`config.mk`:
```
export PLATFORM = asap7
export DESIGN_NAME = corr_peak_detector
export DESIGN_NICKNAME = d
export VERILOG_FILES = /design/src/rtl/corr_peak_detector_pkg.sv /design/src/rtl/corr_peak_detector.sv
export SDC_FILE = /design/constraint.sdc
export NUM_CORES = 1
export LEC_CHECK = 0
export BUFFER_PORTS_ARGS = -buffer_cell BUFx2_ASAP7_75t_R
export CORE_UTILIZATION = 45
export CORNER = BC
export CTS_CLUSTER_DIAMETER = 5
export DETAILED_ROUTE_END_ITERATION = 7
export MAX_ROUTING_LAYER = M5
export PLACE_DENSITY_LB_ADDON = 0.12
export SETUP_SLACK_MARGIN = 30.0
export SYNTH_ARGS = -nofsm -noshare
export SYNTH_HDL_FRONTEND = slang
export SYNTH_SLANG_ARGS = --single-unit
```
`constraint.sdc`:
```
# times in ps, capacitances in fF
create_clock -name aclk -period 720 [get_ports aclk]
set_clock_uncertainty 10 [all_clocks]
set_input_delay 36 -clock aclk [delete_from_list [all_inputs] [get_ports aclk]]
set_output_delay 36 -clock aclk [all_outputs]
set_load 5 [all_outputs]
```
`src/rtl/corr_peak_detector_pkg.sv`:
```
// Shared correlation definitions: detector states, tdata field layout, magnitude width.
// Imported by corr_peak_detector and its testbench.
package corr_peak_detector_pkg;

  localparam int TDATA_W = 32;
  localparam int COMP_W  = 16;
  localparam int RE_LSB  = 0;
  localparam int IM_LSB  = 16;
  localparam int MAG_W   = 17;

  typedef enum logic [1:0] {
    ST_IDLE  = 2'd0,
    ST_RUN   = 2'd1,
    ST_FLUSH = 2'd2
  } corr_state_t;

  typedef logic [MAG_W-1:0] mag_t;

endpackage

```
`src/rtl/corr_peak_detector.sv`:
```
// Finds max |re|+|im| and its beat index over a frame; result pulses 3 edges after the last beat.
// corr_tready is high only in RUN, so upstream stalls freely via corr_tvalid and is held off outside a frame.
module corr_peak_detector
  import corr_peak_detector_pkg::*;
#(
  parameter int LEN_W = 14
) (
  input  logic               aclk,
  input  logic               areset,
  input  logic [LEN_W-1:0]   frame_len,
  input  logic               start,
  output logic               idle,
  input  logic [TDATA_W-1:0] corr_tdata,
  input  logic               corr_tvalid,
  output logic               corr_tready,
  output logic [MAG_W-1:0]   peak_mag,
  output logic [LEN_W-1:0]   peak_index,
  output logic               peak_valid
);

  corr_state_t      state;
  corr_state_t      state_nxt;
  logic [LEN_W-1:0] len_q;
  logic [LEN_W-1:0] cnt;
  logic             flush_cnt;
  logic             accept;
  logic             last_beat;
  logic             start_ok;

  logic             s1_vld;
  mag_t             s1_mag;
  logic [LEN_W-1:0] s1_idx;
  mag_t             run_max;
  logic [LEN_W-1:0] run_idx;

  // Sign-extend before negating so that -32768 becomes +32768 instead of wrapping.
  function automatic mag_t abs_comp(input logic [COMP_W-1:0] v);
    mag_t ext;
    ext = {v[COMP_W-1], v};
    return v[COMP_W-1] ? (~ext + mag_t'(1)) : ext;
  endfunction

  function automatic mag_t beat_mag(input logic [TDATA_W-1:0] d);
    return abs_comp(d[RE_LSB +: COMP_W]) + abs_comp(d[IM_LSB +: COMP_W]);
  endfunction

  assign idle        = (state == ST_IDLE);
  assign corr_tready = (state == ST_RUN);
  assign accept      = corr_tvalid & corr_tready;
  assign last_beat   = accept && (cnt == len_q - LEN_W'(1));
  assign start_ok    = idle & start;

  always_ff @(posedge aclk) begin
    if (areset) begin
      state <= ST_IDLE;
    end else begin
      state <= state_nxt;
    end
  end

  always_comb begin
    state_nxt = state;
    case (state)
      ST_IDLE:  if (start)     state_nxt = (frame_len == '0) ? ST_FLUSH : ST_RUN;
      ST_RUN:   if (last_beat) state_nxt = ST_FLUSH;
      ST_FLUSH: if (flush_cnt) state_nxt = ST_IDLE;
      default:                 state_nxt = ST_IDLE;
    endcase
  end

  always_ff @(posedge aclk) begin
    if (areset) begin
      len_q      <= '0;
      cnt        <= '0;
      flush_cnt  <= 1'b0;
      s1_vld     <= 1'b0;
      s1_mag     <= '0;
      s1_idx     <= '0;
      run_max    <= '0;
      run_idx    <= '0;
      peak_mag   <= '0;
      peak_index <= '0;
      peak_valid <= 1'b0;
    end else begin
      peak_valid <= 1'b0;

      // Stage 1: magnitude of the accepted beat, tagged with its index.
      s1_vld <= accept;
      if (accept) begin
        s1_mag <= beat_mag(corr_tdata);
        s1_idx <= cnt;
        cnt    <= cnt + LEN_W'(1);
      end

      // Stage 2: strict compare keeps the first occurrence on ties.
      if (start_ok) begin
        len_q   <= frame_len;
        cnt     <= '0;
        run_max <= '0;
        run_idx <= '0;
      end else if (s1_vld && (s1_mag > run_max)) begin
        run_max <= s1_mag;
        run_idx <= s1_idx;
      end

      // Two FLUSH cycles let the last beat drain through both stages.
      if (state == ST_FLUSH) begin
        flush_cnt <= ~flush_cnt;
      end else begin
        flush_cnt <= 1'b0;
      end

      if ((state == ST_FLUSH) && flush_cnt) begin
        peak_valid <= 1'b1;
        peak_mag   <= run_max;
        peak_index <= run_idx;
      end
    end
  end

endmodule

```
==> flow_summary.html, run 1 <==
<table>
<tr><th>Metric</th><th>Value</th></tr>
<tr><th colspan="2">Status</th></tr>
<tr><td>Status</td><td>complete, no violations</td></tr>
<tr><th colspan="2">Timing</th></tr>
<tr><td>Actual transition at the worst max-transition pin</td><td>221.1 ps</td></tr>
<tr><td>Slew HR</td><td>30.91%</td></tr>
<tr><td>Final count of pins violating max slew</td><td>0</td></tr>
<tr><td>Fmax</td><td>2.927 GHz</td></tr>
<tr><td>Final clock period utilization by the worst path</td><td>47.44%</td></tr>
<tr><td>Setup Total Neg Slack</td><td>0 ps</td></tr>
<tr><td>RSZ-0062 raised after global routing</td><td>false</td></tr>
<tr><td>Period minus WS final</td><td>341.6 ps</td></tr>
<tr><td>Endpoints failing hold</td><td>0</td></tr>
<tr><td>PnR worst setup slack</td><td>378.4 ps</td></tr>
<tr><td>Number of setup violations in the final report</td><td>0</td></tr>
<tr><th colspan="2">Clock tree</th></tr>
<tr><td>Clock tree from TritonCTS</td><td>built</td></tr>
<tr><td>CTS max path bufs</td><td>2</td></tr>
<tr><td>Count of H-tree levels built during CTS</td><td>4</td></tr>
<tr><td>Cell chosen for the clock root</td><td>BUFx4</td></tr>
<tr><td>Gates resized, CTS repair</td><td>0</td></tr>
<tr><td>Insertion delay of the later-clocked pin in the worst-skew pair</td><td>63 ps</td></tr>
<tr><td>Number of buffers created by CTS</td><td>17</td></tr>
<tr><td>Clock-pin transition on the worst setup and hold timing paths</td><td>11 ps</td></tr>
<tr><td>Clock Sinks</td><td>126</td></tr>
<tr><th colspan="2">Yosys</th></tr>
<tr><td>Total nets after synthesis</td><td>890</td></tr>
<tr><td>Average cell area after synthesis</td><td>0.1305 sq um</td></tr>
<tr><td>Dominant register cell in the synthesized netlist</td><td>DFFHQNx1</td></tr>
<tr><td>Post-synth ARST share</td><td>0%</td></tr>
<tr><td>Largest cells by area after synthesis</td><td>DFFHQNx1 (34%), OA211x2 (12%), NAND2x1 (10%)</td></tr>
<tr><td>Synthesis Warnings</td><td>1</td></tr>
<tr><td>Area of the mapped netlist</td><td>109.5 sq um</td></tr>
<tr><td>Synth cell types</td><td>43</td></tr>
<tr><td>Post-synth top area share</td><td>33.56%</td></tr>
<tr><td>Sequential share of the synthesized area</td><td>33.56%</td></tr>
<tr><td>Synth Register Bits</td><td>126</td></tr>
<tr><td>Cells after Synth</td><td>839</td></tr>
<tr><td>Dominant cell type by area after synthesis</td><td>DFFHQNx1</td></tr>
<tr><th colspan="2">Final layout</th></tr>
<tr><td>Relative area change from synthesis to final layout</td><td>12.92%</td></tr>
<tr><td># fillers</td><td>1291</td></tr>
<tr><td>N_diodes</td><td>0</td></tr>
<tr><td>Core Util, Final</td><td>51.64%</td></tr>
<tr><td>Register cell area after layout</td><td>36.74 sq um</td></tr>
<tr><td>Fraction of layout instances using a drive strength above 1</td><td>47.39%</td></tr>
<tr><td>Leading cell types in the layout, fill and taps excluded</td><td>NAND2x1 (127), DFFHQNx1 (126), BUFx2 (113)</td></tr>
<tr><td>Leading cell type in the layout, fill and taps excluded</td><td>NAND2x1</td></tr>
<tr><td>Multi-input logic area</td><td>65.04 sq um</td></tr>
<tr><td>Number of nets at the end of the flow</td><td>975</td></tr>
<tr><td>Non-Filler Cell Area, Final</td><td>123.6 sq um</td></tr>
<tr><th colspan="2">Worst setup path</th></tr>
<tr><td>Stage delay of the slowest cell on the critical path</td><td>72 ps</td></tr>
<tr><td>Crit. End Element</td><td>flip-flop</td></tr>
<tr><td>Cell type group with the largest total delay on the critical path</td><td>compound AO/OA/AOI/OAI gates</td></tr>
<tr><td>List of cells traversed by the critical path</td><td>XNOR2x2 -&gt; OA211x2 -&gt; OA211x2 -&gt; AND3x1 -&gt; OR3x1 -&gt; AO21x2 -&gt; NAND2x1 -&gt; OA211x2</td></tr>
<tr><td>Required time reported for the critical path endpoint</td><td>762 ps</td></tr>
<tr><td>Critical Path AT</td><td>383 ps</td></tr>
<tr><td>Type of the worst setup path</td><td>reg -&gt; reg</td></tr>
<tr><td>Critical-path maximum fanout</td><td>62</td></tr>
<tr><td>Sum of buffers and inverters on the critical path</td><td>0</td></tr>
<tr><td>Type of origin of the critical path</td><td>flip-flop</td></tr>
<tr><td>Worst-path cell with the longest stage delay</td><td>AO21x2</td></tr>
<tr><td>Most common cell type on the critical path</td><td>OA211x2</td></tr>
<tr><th colspan="2">Placed design</th></tr>
<tr><td>Worst slack at placement</td><td>386.8 ps</td></tr>
<tr><td>Final estimated routing congestion in global placement</td><td>0.5909</td></tr>
<tr><td>Number of buffers added on ports</td><td>83</td></tr>
<tr><td>HPWL after detailed placement</td><td>1.412 mm</td></tr>
<tr><td>Cell area reported after detailed placement</td><td>115.2 sq um</td></tr>
<tr><th colspan="2">Power and ir drop</th></tr>
<tr><td>VDD IR-drop max</td><td>0.002647 V</td></tr>
<tr><td>Power per cell area</td><td>8769 nW/um^2</td></tr>
<tr><td>Switching pwr</td><td>337.0 uW</td></tr>
<tr><td>Share of total power in combinational logic</td><td>36.4%</td></tr>
<tr><td>Final total power</td><td>1.084 mW</td></tr>
<tr><td>Clock power frac</td><td>29.8%</td></tr>
<tr><td>Sequential group share of total power</td><td>33.8%</td></tr>
<tr><td>Switching part of the total</td><td>31.09%</td></tr>
<tr><td>Static leakage power</td><td>85.37 nW</td></tr>
<tr><td>Internal Power</td><td>746.9 uW</td></tr>
<tr><th colspan="2">Detailed routing</th></tr>
<tr><td>Remaining design rule violation count</td><td>0</td></tr>
<tr><td>Vias per cell</td><td>6.840</td></tr>
<tr><td>Remaining antenna violation count</td><td>0</td></tr>
<tr><td>Number of detailed-route iterations in the first pass</td><td>4</td></tr>
<tr><td>Vias</td><td>7189</td></tr>
<tr><td>Total wire length</td><td>1.866 mm</td></tr>
<tr><td>Number of design-rule violations left by the first detailed-router iteration</td><td>197</td></tr>
<tr><td>Per-cell routed wire length</td><td>1.775 um</td></tr>
<tr><th colspan="2">Floorplan</th></tr>
<tr><td>X dimension of the die</td><td>17.60 um</td></tr>
<tr><td>Placeable core area</td><td>239.3 sq um</td></tr>
<tr><td>Row count</td><td>57</td></tr>
<tr><td>Number of placed I/O pins</td><td>84</td></tr>
<tr><td>Effective utilization at floorplan</td><td>45.74%</td></tr>
<tr><td>Die Y-Extent</td><td>17.60 um</td></tr>
<tr><td>Total Die Area</td><td>309.6 sq um</td></tr>
<tr><th colspan="2">GRT</th></tr>
<tr><td>Combined global-route utilization of all metal layers</td><td>9.783%</td></tr>
<tr><td>Number of global-route vias before repair</td><td>6764</td></tr>
<tr><td>Gr ovfl total</td><td>0</td></tr>
<tr><td>Global-route wire length before repair</td><td>3.092 mm</td></tr>
<tr><td>Largest net degree at the start of global routing</td><td>79</td></tr>
<tr><th colspan="2">Flow run</th></tr>
<tr><td>Number of max-cap violations</td><td>0</td></tr>
<tr><th colspan="2">Hold path</th></tr>
<tr><td>Worst hold path type</td><td>in -&gt; reg</td></tr>
</table>
[path summary, 6_finish.rpt]
check        cells past startpoint  slack, ps                startpoint                 endpoint
max                              8        378  run_max[15]$_SDFFE_PP0P_  run_idx[8]$_SDFFE_PP0P_
min                              4          3                    areset   s1_idx[0]$_SDFFE_PP0P_
max reg2reg                      8        378  run_max[15]$_SDFFE_PP0P_  run_idx[8]$_SDFFE_PP0P_
min reg2reg                      1         30      flush_cnt$_SDFF_PP0_     flush_cnt$_SDFF_PP0_
[worst min-delay path, stage by stage]
cell and delay (ps):
BUFx2 10, BUFx2 13, BUFx2 16, NOR2x1 9
[layout make-up]
class                      count  share of cell area, %
clock buffer                  21                  3.810
clock inverter                11                  1.227
inverter                      90                  3.197
multi-input combinational    575                  52.62
sequential                   126                  29.72
tap                          114                  2.689
timing repair buffer         114                  6.735
[routing by layer]
| layer | vias to the layer above | global-route usage [%] | wire (um) |
|---|---|---|---|
| M7 | - | - | 0 |
| M6 | 0 | - | 0 |
| M5 | 0 | 2.183 | 44 |
| M4 | 41 | 1.879 | 95 |
| M3 | 238 | 13.80 | 830 |
| M2 | 3862 | 19.04 | 895 |
| M1 | 3048 | - | - |
[flip-flops by register name, indices dropped and copies added (netlist names)]
register / cells
run_max: 17
peak_valid: 1
peak_index: 14
cnt: 14
state: 2
flush_cnt: 1
s1_vld: 1
len_q: 14
s1_mag: 17
s1_idx: 14
run_idx: 14
peak_mag: 17
[cell families after synthesis]
logic type	Yosys count	share of synthesized area, %
compound gates	191	21.62
xor+xnor	83	12.21
buf+inv	138	7.046
fa+ha+maj	14	1.745
simple gates	287	23.81
flops	126	33.56
[what timing repair did]
action | 4_1_cts | 5_1_grt
hold buffers | 30 | 0
setup buffers | 0 | 0
endpoints found under the hold margin | 17 | 0
[power by group through the flow]
stage / Clock [mW] / Combinational, mW / Sequential, mW
global placement: 0 / 0.387 / 0.374
detailed placement: 0 / 0.391 / 0.375
CTS: 0.327 / 0.396 / 0.367
floorplan: 0 / 0.357 / 0.366
finish: 0.323 / 0.394 / 0.366
global route: 0.336 / 0.413 / 0.369
[metrics by stage]
stage	hold WS [ps]	std cells
finish	3.263	1051
global route	1.778	1051
CTS	1.855	1051
detailed placement	29.46	989
global placement	29.65	989
floorplan	22.32	839
[cells in the mapped netlist, types with 2 or more instances]
cell      count
NAND2x1     127
DFFHQNx1    126
OA211x2     111
INVx1        89
XNOR2x2      61
BUFx2        42
AND3x1       31
OR3x1        26
AND2x2       25
OR2x2        25
OA21x2       24
OR4x1        23
XOR2x2       18
MAJx2        13
NOR2x1       11
AO21x1       10
OA31x2       10
AOI21x1       8
OAI21x1       8
OR5x1         6
AND4x1        5
AOI211x1      4
XNOR2x1       4
AO22x1        3
BUFx3         3
BUFx6f        3
NAND3x1       3
AND5x1        2
AO211x2       2
AO221x1       2
AOI221x1      2
No activity file was read; power rests on OpenSTA's default activity.
==> inputs of run 2 (changes only) <==
--- a/config.mk
+++ b/config.mk
@@ -5,6 +5,7 @@
 export SDC_FILE = /design/constraint.sdc
 export NUM_CORES = 1
 export LEC_CHECK = 0
+export ABC_AREA = 1
 export BUFFER_PORTS_ARGS = -buffer_cell BUFx2_ASAP7_75t_R
 export CORE_UTILIZATION = 45
 export CORNER = BC
==> constraint.sdc (replaced) <==
# times in ps, capacitances in fF
create_clock -name aclk -period 295 [get_ports aclk]
set_clock_uncertainty 10 [all_clocks]
set_input_delay 14.75 -clock aclk [delete_from_list [all_inputs] [get_ports aclk]]
set_output_delay 14.75 -clock aclk [all_outputs]
set_load 5 [all_outputs]
==> run 2 against run 1 <==
  * Wire length increased by 7.8%
  * Hold slack got worse by 2.6 ps
  * Global-route usage increased by 0.22 points
  * Critical path depth increased by 4
  * Highest routed layer unchanged
  * Largest cell class unchanged
  * First-iteration DRC count decreased by 60%
==> flow_summary.html, run 2 <==
<table>
<tr><th>Metric</th><th>Value</th></tr>
<tr><th colspan="2">Power and ir drop</th></tr>
<tr><td>VDD IR-drop max</td><td>0.006055 V</td></tr>
<tr><td>Power per cell area</td><td>18310 nW/um^2</td></tr>
<tr><td>Static leakage power</td><td>94.50 nW</td></tr>
<tr><td>Final total power</td><td>2.543 mW</td></tr>
<tr><th colspan="2">Clock tree</th></tr>
<tr><td>Insertion delay of the later-clocked pin in the worst-skew pair</td><td>62 ps</td></tr>
<tr><td>Clock-pin transition on the worst setup and hold timing paths</td><td>11 ps</td></tr>
<tr><td>Clock Sinks</td><td>126</td></tr>
<tr><td>Clock tree from TritonCTS</td><td>built</td></tr>
<tr><td>Number of buffers created by CTS</td><td>17</td></tr>
<tr><td>CTS max path bufs</td><td>2</td></tr>
<tr><td>Cell chosen for the clock root</td><td>BUFx4</td></tr>
<tr><td>Count of H-tree levels built during CTS</td><td>4</td></tr>
<tr><th colspan="2">Worst setup path</th></tr>
<tr><td>Stage delay of the slowest cell on the critical path</td><td>44 ps</td></tr>
<tr><td>Worst-path cell with the longest stage delay</td><td>DFFHQNx1</td></tr>
<tr><td>Type of origin of the critical path</td><td>flip-flop</td></tr>
<tr><td>Critical Path AT</td><td>304 ps</td></tr>
<tr><td>Type of the worst setup path</td><td>reg -&gt; reg</td></tr>
<tr><td>Required time reported for the critical path endpoint</td><td>342 ps</td></tr>
<tr><td>List of cells traversed by the critical path</td><td>INVx2 -&gt; NAND2x1 -&gt; INVx1 -&gt; OR4x1 -&gt; OR4x1 -&gt; INVx2 -&gt; OAI21x1 -&gt; AO21x1 -&gt; AOI21x1 -&gt; BUFx3 -&gt; AND2x2 -&gt; NOR2x1</td></tr>
<tr><td>Crit. End Element</td><td>flip-flop</td></tr>
<tr><td>Critical-path maximum fanout</td><td>7</td></tr>
<tr><th colspan="2">Final layout</th></tr>
<tr><td>Leading cell types in the layout, fill and taps excluded</td><td>INVx1 (163), BUFx2 (160), DFFHQNx1 (126)</td></tr>
<tr><td>Fraction of layout instances using a drive strength above 1</td><td>41.43%</td></tr>
<tr><td>Non-Filler Cell Area, Final</td><td>138.9 sq um</td></tr>
<tr><td>Core Util, Final</td><td>53.99%</td></tr>
<tr><td>Leading registers by flop count</td><td>peak_mag: 17 flops, run_max: 17 flops, s1_mag: 17 flops</td></tr>
<tr><td>Number of nets at the end of the flow</td><td>1199</td></tr>
<tr><td>Relative area change from synthesis to final layout</td><td>17.84%</td></tr>
<tr><td>N_diodes</td><td>0</td></tr>
<tr><td>Leading cell type in the layout, fill and taps excluded</td><td>INVx1</td></tr>
<tr><td>Register cell area after layout</td><td>36.74 sq um</td></tr>
<tr><td># fillers</td><td>1480</td></tr>
<tr><td>Multi-input logic area</td><td>70.74 sq um</td></tr>
<tr><th colspan="2">Yosys</th></tr>
<tr><td>Most instantiated library cell after synthesis</td><td>INVx1</td></tr>
<tr><td>Synthesis Warnings</td><td>1</td></tr>
<tr><td>Average cell area after synthesis</td><td>0.1194 sq um</td></tr>
<tr><td>Sequential share of the synthesized area</td><td>31.18%</td></tr>
<tr><td>Area of the mapped netlist</td><td>117.9 sq um</td></tr>
<tr><td>Total nets after synthesis</td><td>1038</td></tr>
<tr><td>Cells after Synth</td><td>987</td></tr>
<tr><td>Synth cell types</td><td>38</td></tr>
<tr><td>Dominant cell type by area after synthesis</td><td>DFFHQNx1</td></tr>
<tr><td>Synth Register Bits</td><td>126</td></tr>
<tr><td>Post-synth ARST share</td><td>0%</td></tr>
<tr><td>Largest cells by area after synthesis</td><td>DFFHQNx1 (31%), OA21x2 (9.3%), XOR2x2 (8.2%)</td></tr>
<tr><td>Dominant register cell in the synthesized netlist</td><td>DFFHQNx1</td></tr>
<tr><td>Post-synth top area share</td><td>31.18%</td></tr>
<tr><td>Leading post-synthesis cells by instance count</td><td>INVx1 (165), DFFHQNx1 (126), OA21x2 (107)</td></tr>
<tr><th colspan="2">Detailed routing</th></tr>
<tr><td>Number of detailed-route iterations in the first pass</td><td>4</td></tr>
<tr><td>Per-cell routed wire length</td><td>1.572 um</td></tr>
<tr><td>Number of design-rule violations left by the first detailed-router iteration</td><td>79</td></tr>
<tr><td>Routed wl M4</td><td>107 um</td></tr>
<tr><td>Remaining antenna violation count</td><td>0</td></tr>
<tr><td>Remaining design rule violation count</td><td>0</td></tr>
<tr><td>Wire length on M2</td><td>977 um</td></tr>
<tr><td>Total wire length</td><td>2.011 mm</td></tr>
<tr><td>Vias per cell</td><td>6.070</td></tr>
<tr><td>M3 Wirelength</td><td>883 um</td></tr>
<tr><td>Vias</td><td>7763</td></tr>
<tr><th colspan="2">Timing</th></tr>
<tr><td>PnR worst setup slack</td><td>38.50 ps</td></tr>
<tr><td>Number of setup violations in the final report</td><td>0</td></tr>
<tr><td>Endpoints failing hold</td><td>0</td></tr>
<tr><td>RSZ-0062 raised after global routing</td><td>false</td></tr>
<tr><td>Fmax</td><td>3.899 GHz</td></tr>
<tr><td>Final clock period utilization by the worst path</td><td>86.95%</td></tr>
<tr><td>Slew HR</td><td>50.09%</td></tr>
<tr><td>Setup Total Neg Slack</td><td>0 ps</td></tr>
<tr><td>Final count of pins violating max slew</td><td>0</td></tr>
<tr><td>Period minus WS final</td><td>256.5 ps</td></tr>
<tr><td>Actual transition at the worst max-transition pin</td><td>159.7 ps</td></tr>
<tr><th colspan="2">Floorplan</th></tr>
<tr><td>Row count</td><td>59</td></tr>
<tr><td>Placeable core area</td><td>257.2 sq um</td></tr>
<tr><td>Number of placed I/O pins</td><td>84</td></tr>
<tr><td>Effective utilization at floorplan</td><td>45.82%</td></tr>
<tr><td>Total Die Area</td><td>330.6 sq um</td></tr>
<tr><td>X dimension of the die</td><td>18.18 um</td></tr>
<tr><td>Die Y-Extent</td><td>18.18 um</td></tr>
<tr><th colspan="2">Hold path</th></tr>
<tr><td>Worst hold path type</td><td>in -&gt; reg</td></tr>
<tr><th colspan="2">GRT</th></tr>
<tr><td>Largest net degree at the start of global routing</td><td>33</td></tr>
<tr><td>Global-route wire length before repair</td><td>3.336 mm</td></tr>
<tr><td>Gr ovfl total</td><td>0</td></tr>
<tr><td>Number of global-route vias before repair</td><td>7318</td></tr>
<tr><td>Combined global-route utilization of all metal layers</td><td>9.999%</td></tr>
<tr><th colspan="2">Placed design</th></tr>
<tr><td>Cell area reported after detailed placement</td><td>126.0 sq um</td></tr>
<tr><td>Number of buffers added on ports</td><td>83</td></tr>
<tr><td>Worst slack at placement</td><td>21.09 ps</td></tr>
<tr><td>HPWL after detailed placement</td><td>1.556 mm</td></tr>
<tr><td>Final estimated routing congestion in global placement</td><td>0.5756</td></tr>
<tr><th colspan="2">Flow run</th></tr>
<tr><td>Number of max-cap violations</td><td>0</td></tr>
<tr><th colspan="2">Status</th></tr>
<tr><td>Status</td><td>complete, no violations</td></tr>
</table>
==> run 2: cell count changes in the layout (fill, tap and decap cells not counted), moves of 53 or more <==
cell     change
OA21x2      +83
OA211x2    -106
NOR2x1      +87
INVx1       +74
OAI21x1     +53
NAND2x1     -59
==> run 2: power by group <==
group | total [mW] | internal, mW | switching [mW]
Sequential | 0.799 | 0.749 | 0.0500
Clock | 0.799 | 0.489 | 0.309
Combinational | 0.945 | 0.460 | 0.485
==> run 2: layer usage <==
| metal | global-route usage, % | up-vias | share of wire, % |
|---|---|---|---|
| M5 | 1.953 | 0 | 2.0 |
| M2 | 20.01 | 4063 | 49 |
| M7 | - | - | 0 |
| M6 | - | 0 | 0 |
| M1 | - | 3452 | - |
| M3 | 13.76 | 208 | 44 |
| M4 | 2.033 | 40 | 5.3 |
==> run 2: cell families after synthesis <==
family                   after synthesis  synth area share (%)
AND/OR/NAND/NOR                      283                 22.36
adder cells (fa/ha/maj)                5                0.6186
flip-flops                           126                 31.18
buffers and inverters                209                 8.920
AO/OA/AOI/OAI                        284                 25.99
XOR/XNOR                              80                 10.94
==> run 2: critical path, delay by kind of cell (launching register included) <==
family,cells,cell delay (ps)
buffers and inverters,4,54
and+or+nand+nor,5,86
DFF,1,44
AOI/OAI and AO/OA,3,58
==> run 2: final timing paths <==
| check | startpoint | endpoint | slack, ps | depth (start not counted) |
|---|---|---|---|---|
| hold / removal | corr_tvalid | s1_vld$_SDFF_PP0_ | 0.7 | 4 |
| setup / recovery | s1_mag[12]$_SDFFE_PP0P_ | run_max[5]$_SDFFE_PP0P_ | 38 | 12 |
| setup reg to reg | s1_mag[12]$_SDFFE_PP0P_ | run_max[5]$_SDFFE_PP0P_ | 38 | 12 |
| hold reg to reg | s1_idx[7]$_SDFFE_PP0P_ | s1_idx[7]$_SDFFE_PP0P_ | 25 | 1 |
==> run 2: cell type report <==
class / count / area share (%)
clock inverter: 10 / 1.186
sequential: 126 / 26.46
multi-input combinational: 653 / 50.94
inverter: 171 / 5.491
clock buffer: 22 / 3.475
timing repair buffer: 179 / 9.974
tap: 118 / 2.478
==> run 2: what timing repair did <==
| action | CTS | global route |
|---|---|---|
| hold endpoints to repair | 35 | 0 |
| setup endpoints to repair | 11 | 28 |
| setup buffers | 1 | 1 |
| hold buffers | 77 | 0 |
| gates resized for setup | 0 | 11 |
| pin swaps | 0 | 1 |
| cloned | 0 | 4 |
==> run 2: stage by stage <==
step / instances / hold WS (ps)
4_1_cts: 1274 / 0.03177
2_1_floorplan: 987 / 10.32
3_3_place_gp: 1164 / 22.76
5_1_grt: 1279 / 0.09711
3_5_place_dp: 1164 / 22.77
6_report: 1279 / 0.6945
==> inputs of run 3 (changes only) <==
--- a/config.mk
+++ b/config.mk
@@ -11,6 +11,7 @@
 export CORNER = BC
 export CTS_CLUSTER_DIAMETER = 5
 export DETAILED_ROUTE_END_ITERATION = 7
+export HOLD_SLACK_MARGIN = 10.0
 export MAX_ROUTING_LAYER = M5
 export PLACE_DENSITY_LB_ADDON = 0.12
 export SETUP_SLACK_MARGIN = 30.0
==> run 3 against run 2 <==
  * Sequential power hardly changed
  * Critical path type unchanged
  * Global-route usage grew 0.19 points
  * Die area did not move
  * Cell count grew 2.6%
  * Worst setup slack is essentially flat
  * Sequential share of layout area decreased by 0.44 points
==> flow_summary.html, run 3 (synthesized netlist as in run 2, its figures left out) <==
<table>
<tr><th>Metric</th><th>Value</th></tr>
<tr><th colspan="2">Timing</th></tr>
<tr><td>Number of setup violations in the final report</td><td>0</td></tr>
<tr><td>Final count of pins violating max slew</td><td>0</td></tr>
<tr><td>Period minus WS final</td><td>256.5 ps</td></tr>
<tr><td>RSZ-0062 raised after global routing</td><td>true</td></tr>
<tr><td>Endpoints failing hold</td><td>0</td></tr>
<tr><td>Actual transition at the worst max-transition pin</td><td>160.1 ps</td></tr>
<tr><td>Slew HR</td><td>49.97%</td></tr>
<tr><td>Final clock period utilization by the worst path</td><td>86.94%</td></tr>
<tr><td>Fmax</td><td>3.899 GHz</td></tr>
<tr><td>Setup Total Neg Slack</td><td>0 ps</td></tr>
<tr><th colspan="2">Floorplan</th></tr>
<tr><td>X dimension of the die</td><td>18.18 um</td></tr>
<tr><td>Placeable core area</td><td>257.2 sq um</td></tr>
<tr><td>Number of placed I/O pins</td><td>84</td></tr>
<tr><td>Row count</td><td>59</td></tr>
<tr><td>Effective utilization at floorplan</td><td>45.82%</td></tr>
<tr><td>Die Y-Extent</td><td>18.18 um</td></tr>
<tr><td>Total Die Area</td><td>330.6 sq um</td></tr>
<tr><th colspan="2">Final layout</th></tr>
<tr><td>Relative area change from synthesis to final layout</td><td>19.82%</td></tr>
<tr><td>Number of nets at the end of the flow</td><td>1232</td></tr>
<tr><td>Fraction of layout instances using a drive strength above 1</td><td>42.96%</td></tr>
<tr><td>Leading cell types in the layout, fill and taps excluded</td><td>BUFx2 (193), INVx1 (164), DFFHQNx1 (126)</td></tr>
<tr><td>Non-Filler Cell Area, Final</td><td>141.2 sq um</td></tr>
<tr><td>N_diodes</td><td>0</td></tr>
<tr><td>Leading registers by flop count</td><td>peak_mag: 17 flops, run_max: 17 flops, s1_mag: 17 flops</td></tr>
<tr><td># fillers</td><td>1463</td></tr>
<tr><td>Leading cell type in the layout, fill and taps excluded</td><td>BUFx2</td></tr>
<tr><td>Core Util, Final</td><td>54.90%</td></tr>
<tr><th colspan="2">Hold path</th></tr>
<tr><td>Startpoint of the lowest-slack hold path</td><td>corr_tdata[10]</td></tr>
<tr><td>Worst hold path type</td><td>in -&gt; reg</td></tr>
<tr><td>Number of instances on the worst hold path</td><td>5</td></tr>
<tr><th colspan="2">Power and ir drop</th></tr>
<tr><td>Power per cell area</td><td>18110 nW/um^2</td></tr>
<tr><td>Share of total power in combinational logic</td><td>37.5%</td></tr>
<tr><td>Sequential group share of total power</td><td>31.2%</td></tr>
<tr><td>Static leakage power</td><td>95.90 nW</td></tr>
<tr><td>Internal Power</td><td>1.709 mW</td></tr>
<tr><td>Switching pwr</td><td>849.1 uW</td></tr>
<tr><td>Clock power frac</td><td>31.3%</td></tr>
<tr><td>VDD IR-drop max</td><td>0.005989 V</td></tr>
<tr><td>Switching part of the total</td><td>33.20%</td></tr>
<tr><th colspan="2">Worst setup path</th></tr>
<tr><td>Type of origin of the critical path</td><td>flip-flop</td></tr>
<tr><td>Source of the worst register-to-register timing path</td><td>s1_mag[12]$_SDFFE_PP0P_</td></tr>
<tr><td>Critical Path AT</td><td>304 ps</td></tr>
<tr><td>Crit. End Element</td><td>flip-flop</td></tr>
<tr><td>CP startpoint</td><td>s1_mag[12]$_SDFFE_PP0P_</td></tr>
<tr><td>FF-to-FF path depth</td><td>12</td></tr>
<tr><td>Type of the worst setup path</td><td>reg -&gt; reg</td></tr>
<tr><td>Required time reported for the critical path endpoint</td><td>342 ps</td></tr>
<tr><td>Critical-path maximum fanout</td><td>7</td></tr>
<tr><th colspan="2">GRT</th></tr>
<tr><td>M2 GRT Util</td><td>20.38%</td></tr>
<tr><td>Layer carrying the most global-route usage</td><td>M2</td></tr>
<tr><td>Number of global-route vias before repair</td><td>7461</td></tr>
<tr><td>GR M4 Demand/Resource</td><td>1.913%</td></tr>
<tr><td>Global-route wire length before repair</td><td>3.397 mm</td></tr>
<tr><td>Gr ovfl total</td><td>0</td></tr>
<tr><td>Largest net degree at the start of global routing</td><td>33</td></tr>
<tr><td>Routing usage on M3</td><td>14.19%</td></tr>
<tr><td>Combined global-route utilization of all metal layers</td><td>10.19%</td></tr>
<tr><th colspan="2">Detailed routing</th></tr>
<tr><td>Vias per cell</td><td>6.028</td></tr>
<tr><td>Remaining antenna violation count</td><td>0</td></tr>
<tr><td>Vias</td><td>7909</td></tr>
<tr><td>Per-cell routed wire length</td><td>1.563 um</td></tr>
<tr><td>Number of detailed-route iterations in the first pass</td><td>3</td></tr>
<tr><td>Remaining design rule violation count</td><td>0</td></tr>
<tr><td>Wire length on M2</td><td>995 um</td></tr>
<tr><td>Routed wl M4</td><td>102 um</td></tr>
<tr><td>Total wire length</td><td>2.050 mm</td></tr>
<tr><td>Number of design-rule violations left by the first detailed-router iteration</td><td>92</td></tr>
<tr><td>M3 Wirelength</td><td>911 um</td></tr>
<tr><th colspan="2">Placed design</th></tr>
<tr><td>Final estimated routing congestion in global placement</td><td>0.5756</td></tr>
<tr><td>HPWL after detailed placement</td><td>1.556 mm</td></tr>
<tr><td>Number of buffers added on ports</td><td>83</td></tr>
<tr><td>Cell area reported after detailed placement</td><td>126.0 sq um</td></tr>
<tr><th colspan="2">Clock tree</th></tr>
<tr><td>Count of H-tree levels built during CTS</td><td>4</td></tr>
<tr><td>CTS max path bufs</td><td>2</td></tr>
<tr><td>Cell chosen for the clock root</td><td>BUFx4</td></tr>
<tr><td>Clock tree from TritonCTS</td><td>built</td></tr>
<tr><td>Number of buffers created by CTS</td><td>17</td></tr>
<tr><td>Insertion delay of the later-clocked pin in the worst-skew pair</td><td>62 ps</td></tr>
<tr><td>Clock Sinks</td><td>126</td></tr>
<tr><td>Clock-pin transition on the worst setup and hold timing paths</td><td>11 ps</td></tr>
<tr><th colspan="2">Status</th></tr>
<tr><td>Status</td><td>complete, no violations</td></tr>
<tr><th colspan="2">Flow run</th></tr>
<tr><td>Number of max-cap violations</td><td>0</td></tr>
</table>
## run 3: cell types whose count changed in the layout (fill, tap and decap cells not counted)
| cell | delta |
|---|---|
| BUFx2 | +33 |
| BUFx3 | +1 |
| BUFx6f | -1 |
| INVx1 | +1 |
| INVx2 | -1 |
## run 3: timing repair
| action | CTS | global route |
|---|---|---|
| endpoints found under the setup margin | 11 | 28 |
| gates cloned | 0 | 4 |
| endpoints found under the hold margin | 54 | 0 |
| hold buffers | 110 | 0 |
| resized for setup | 0 | 9 |
| setup buffers | 1 | 1 |
| pin swaps | 0 | 1 |
## run 3: layout make-up
cell class	count	area (sq um)	share of cell area, %
Multi-Input combinational cell	653	70.74	50.10
Sequential cell	126	36.74	26.02
Clock inverter	10	1.648	1.167
Tap cell	118	3.441	2.437
Timing Repair Buffer	212	16.20	11.47
Inverter	171	7.611	5.390
Clock buffer	22	4.826	3.418
## run 3: critical path, cell delays in order, from the launching register on
cell and delay [ps]:
DFFHQNx1 43, INVx2 9, NAND2x1 8, INVx1 10, OR4x1 27, OR4x1 24, INVx1 12, OAI21x1 9
AO21x1 22, AOI21x1 27, BUFx3 26, AND2x2 16, NOR2x1 8
## run 3: path summary, 6_finish.rpt
kind / endpoint / slack (ps)
hold / removal: s1_mag[10]$_SDFFE_PP0P_ / 12
setup reg to reg: run_max[5]$_SDFFE_PP0P_ / 39
hold reg to reg: s1_idx[7]$_SDFFE_PP0P_ / 25
setup / recovery: run_max[5]$_SDFFE_PP0P_ / 39
## run 3: per-stage QoR
step	setup WS, ps	hold slack (ps)	std cells	total power, mW
6_report	38.53	11.79	1312	2.558
5_1_grt	29.20	10.67	1312	2.638
4_1_cts	30.47	10.02	1307	2.559
3_5_place_dp	21.09	22.77	1164	1.720
3_3_place_gp	23.16	22.76	1164	1.717
2_1_floorplan	44.40	10.32	987	1.627
## run 3: routing by layer
metal | vias to the layer above | part of all wire (%)
M1 | 3518 | -
M3 | 202 | 44
M7 | - | 0
M4 | 39 | 5.0
M2 | 4150 | 49
M5 | 0 | 2.0
M6 | 0 | 0
## run 3: power by group through the flow
stage          registers (mW)  logic, mW  clock network [mW]
2_1_floorplan           0.809      0.818                   0
3_3_place_gp            0.820      0.897                   0
3_5_place_dp            0.820      0.900                   0
4_1_cts                 0.799      0.951               0.809
5_1_grt                 0.803       1.00               0.831
6_report                0.799      0.959               0.800
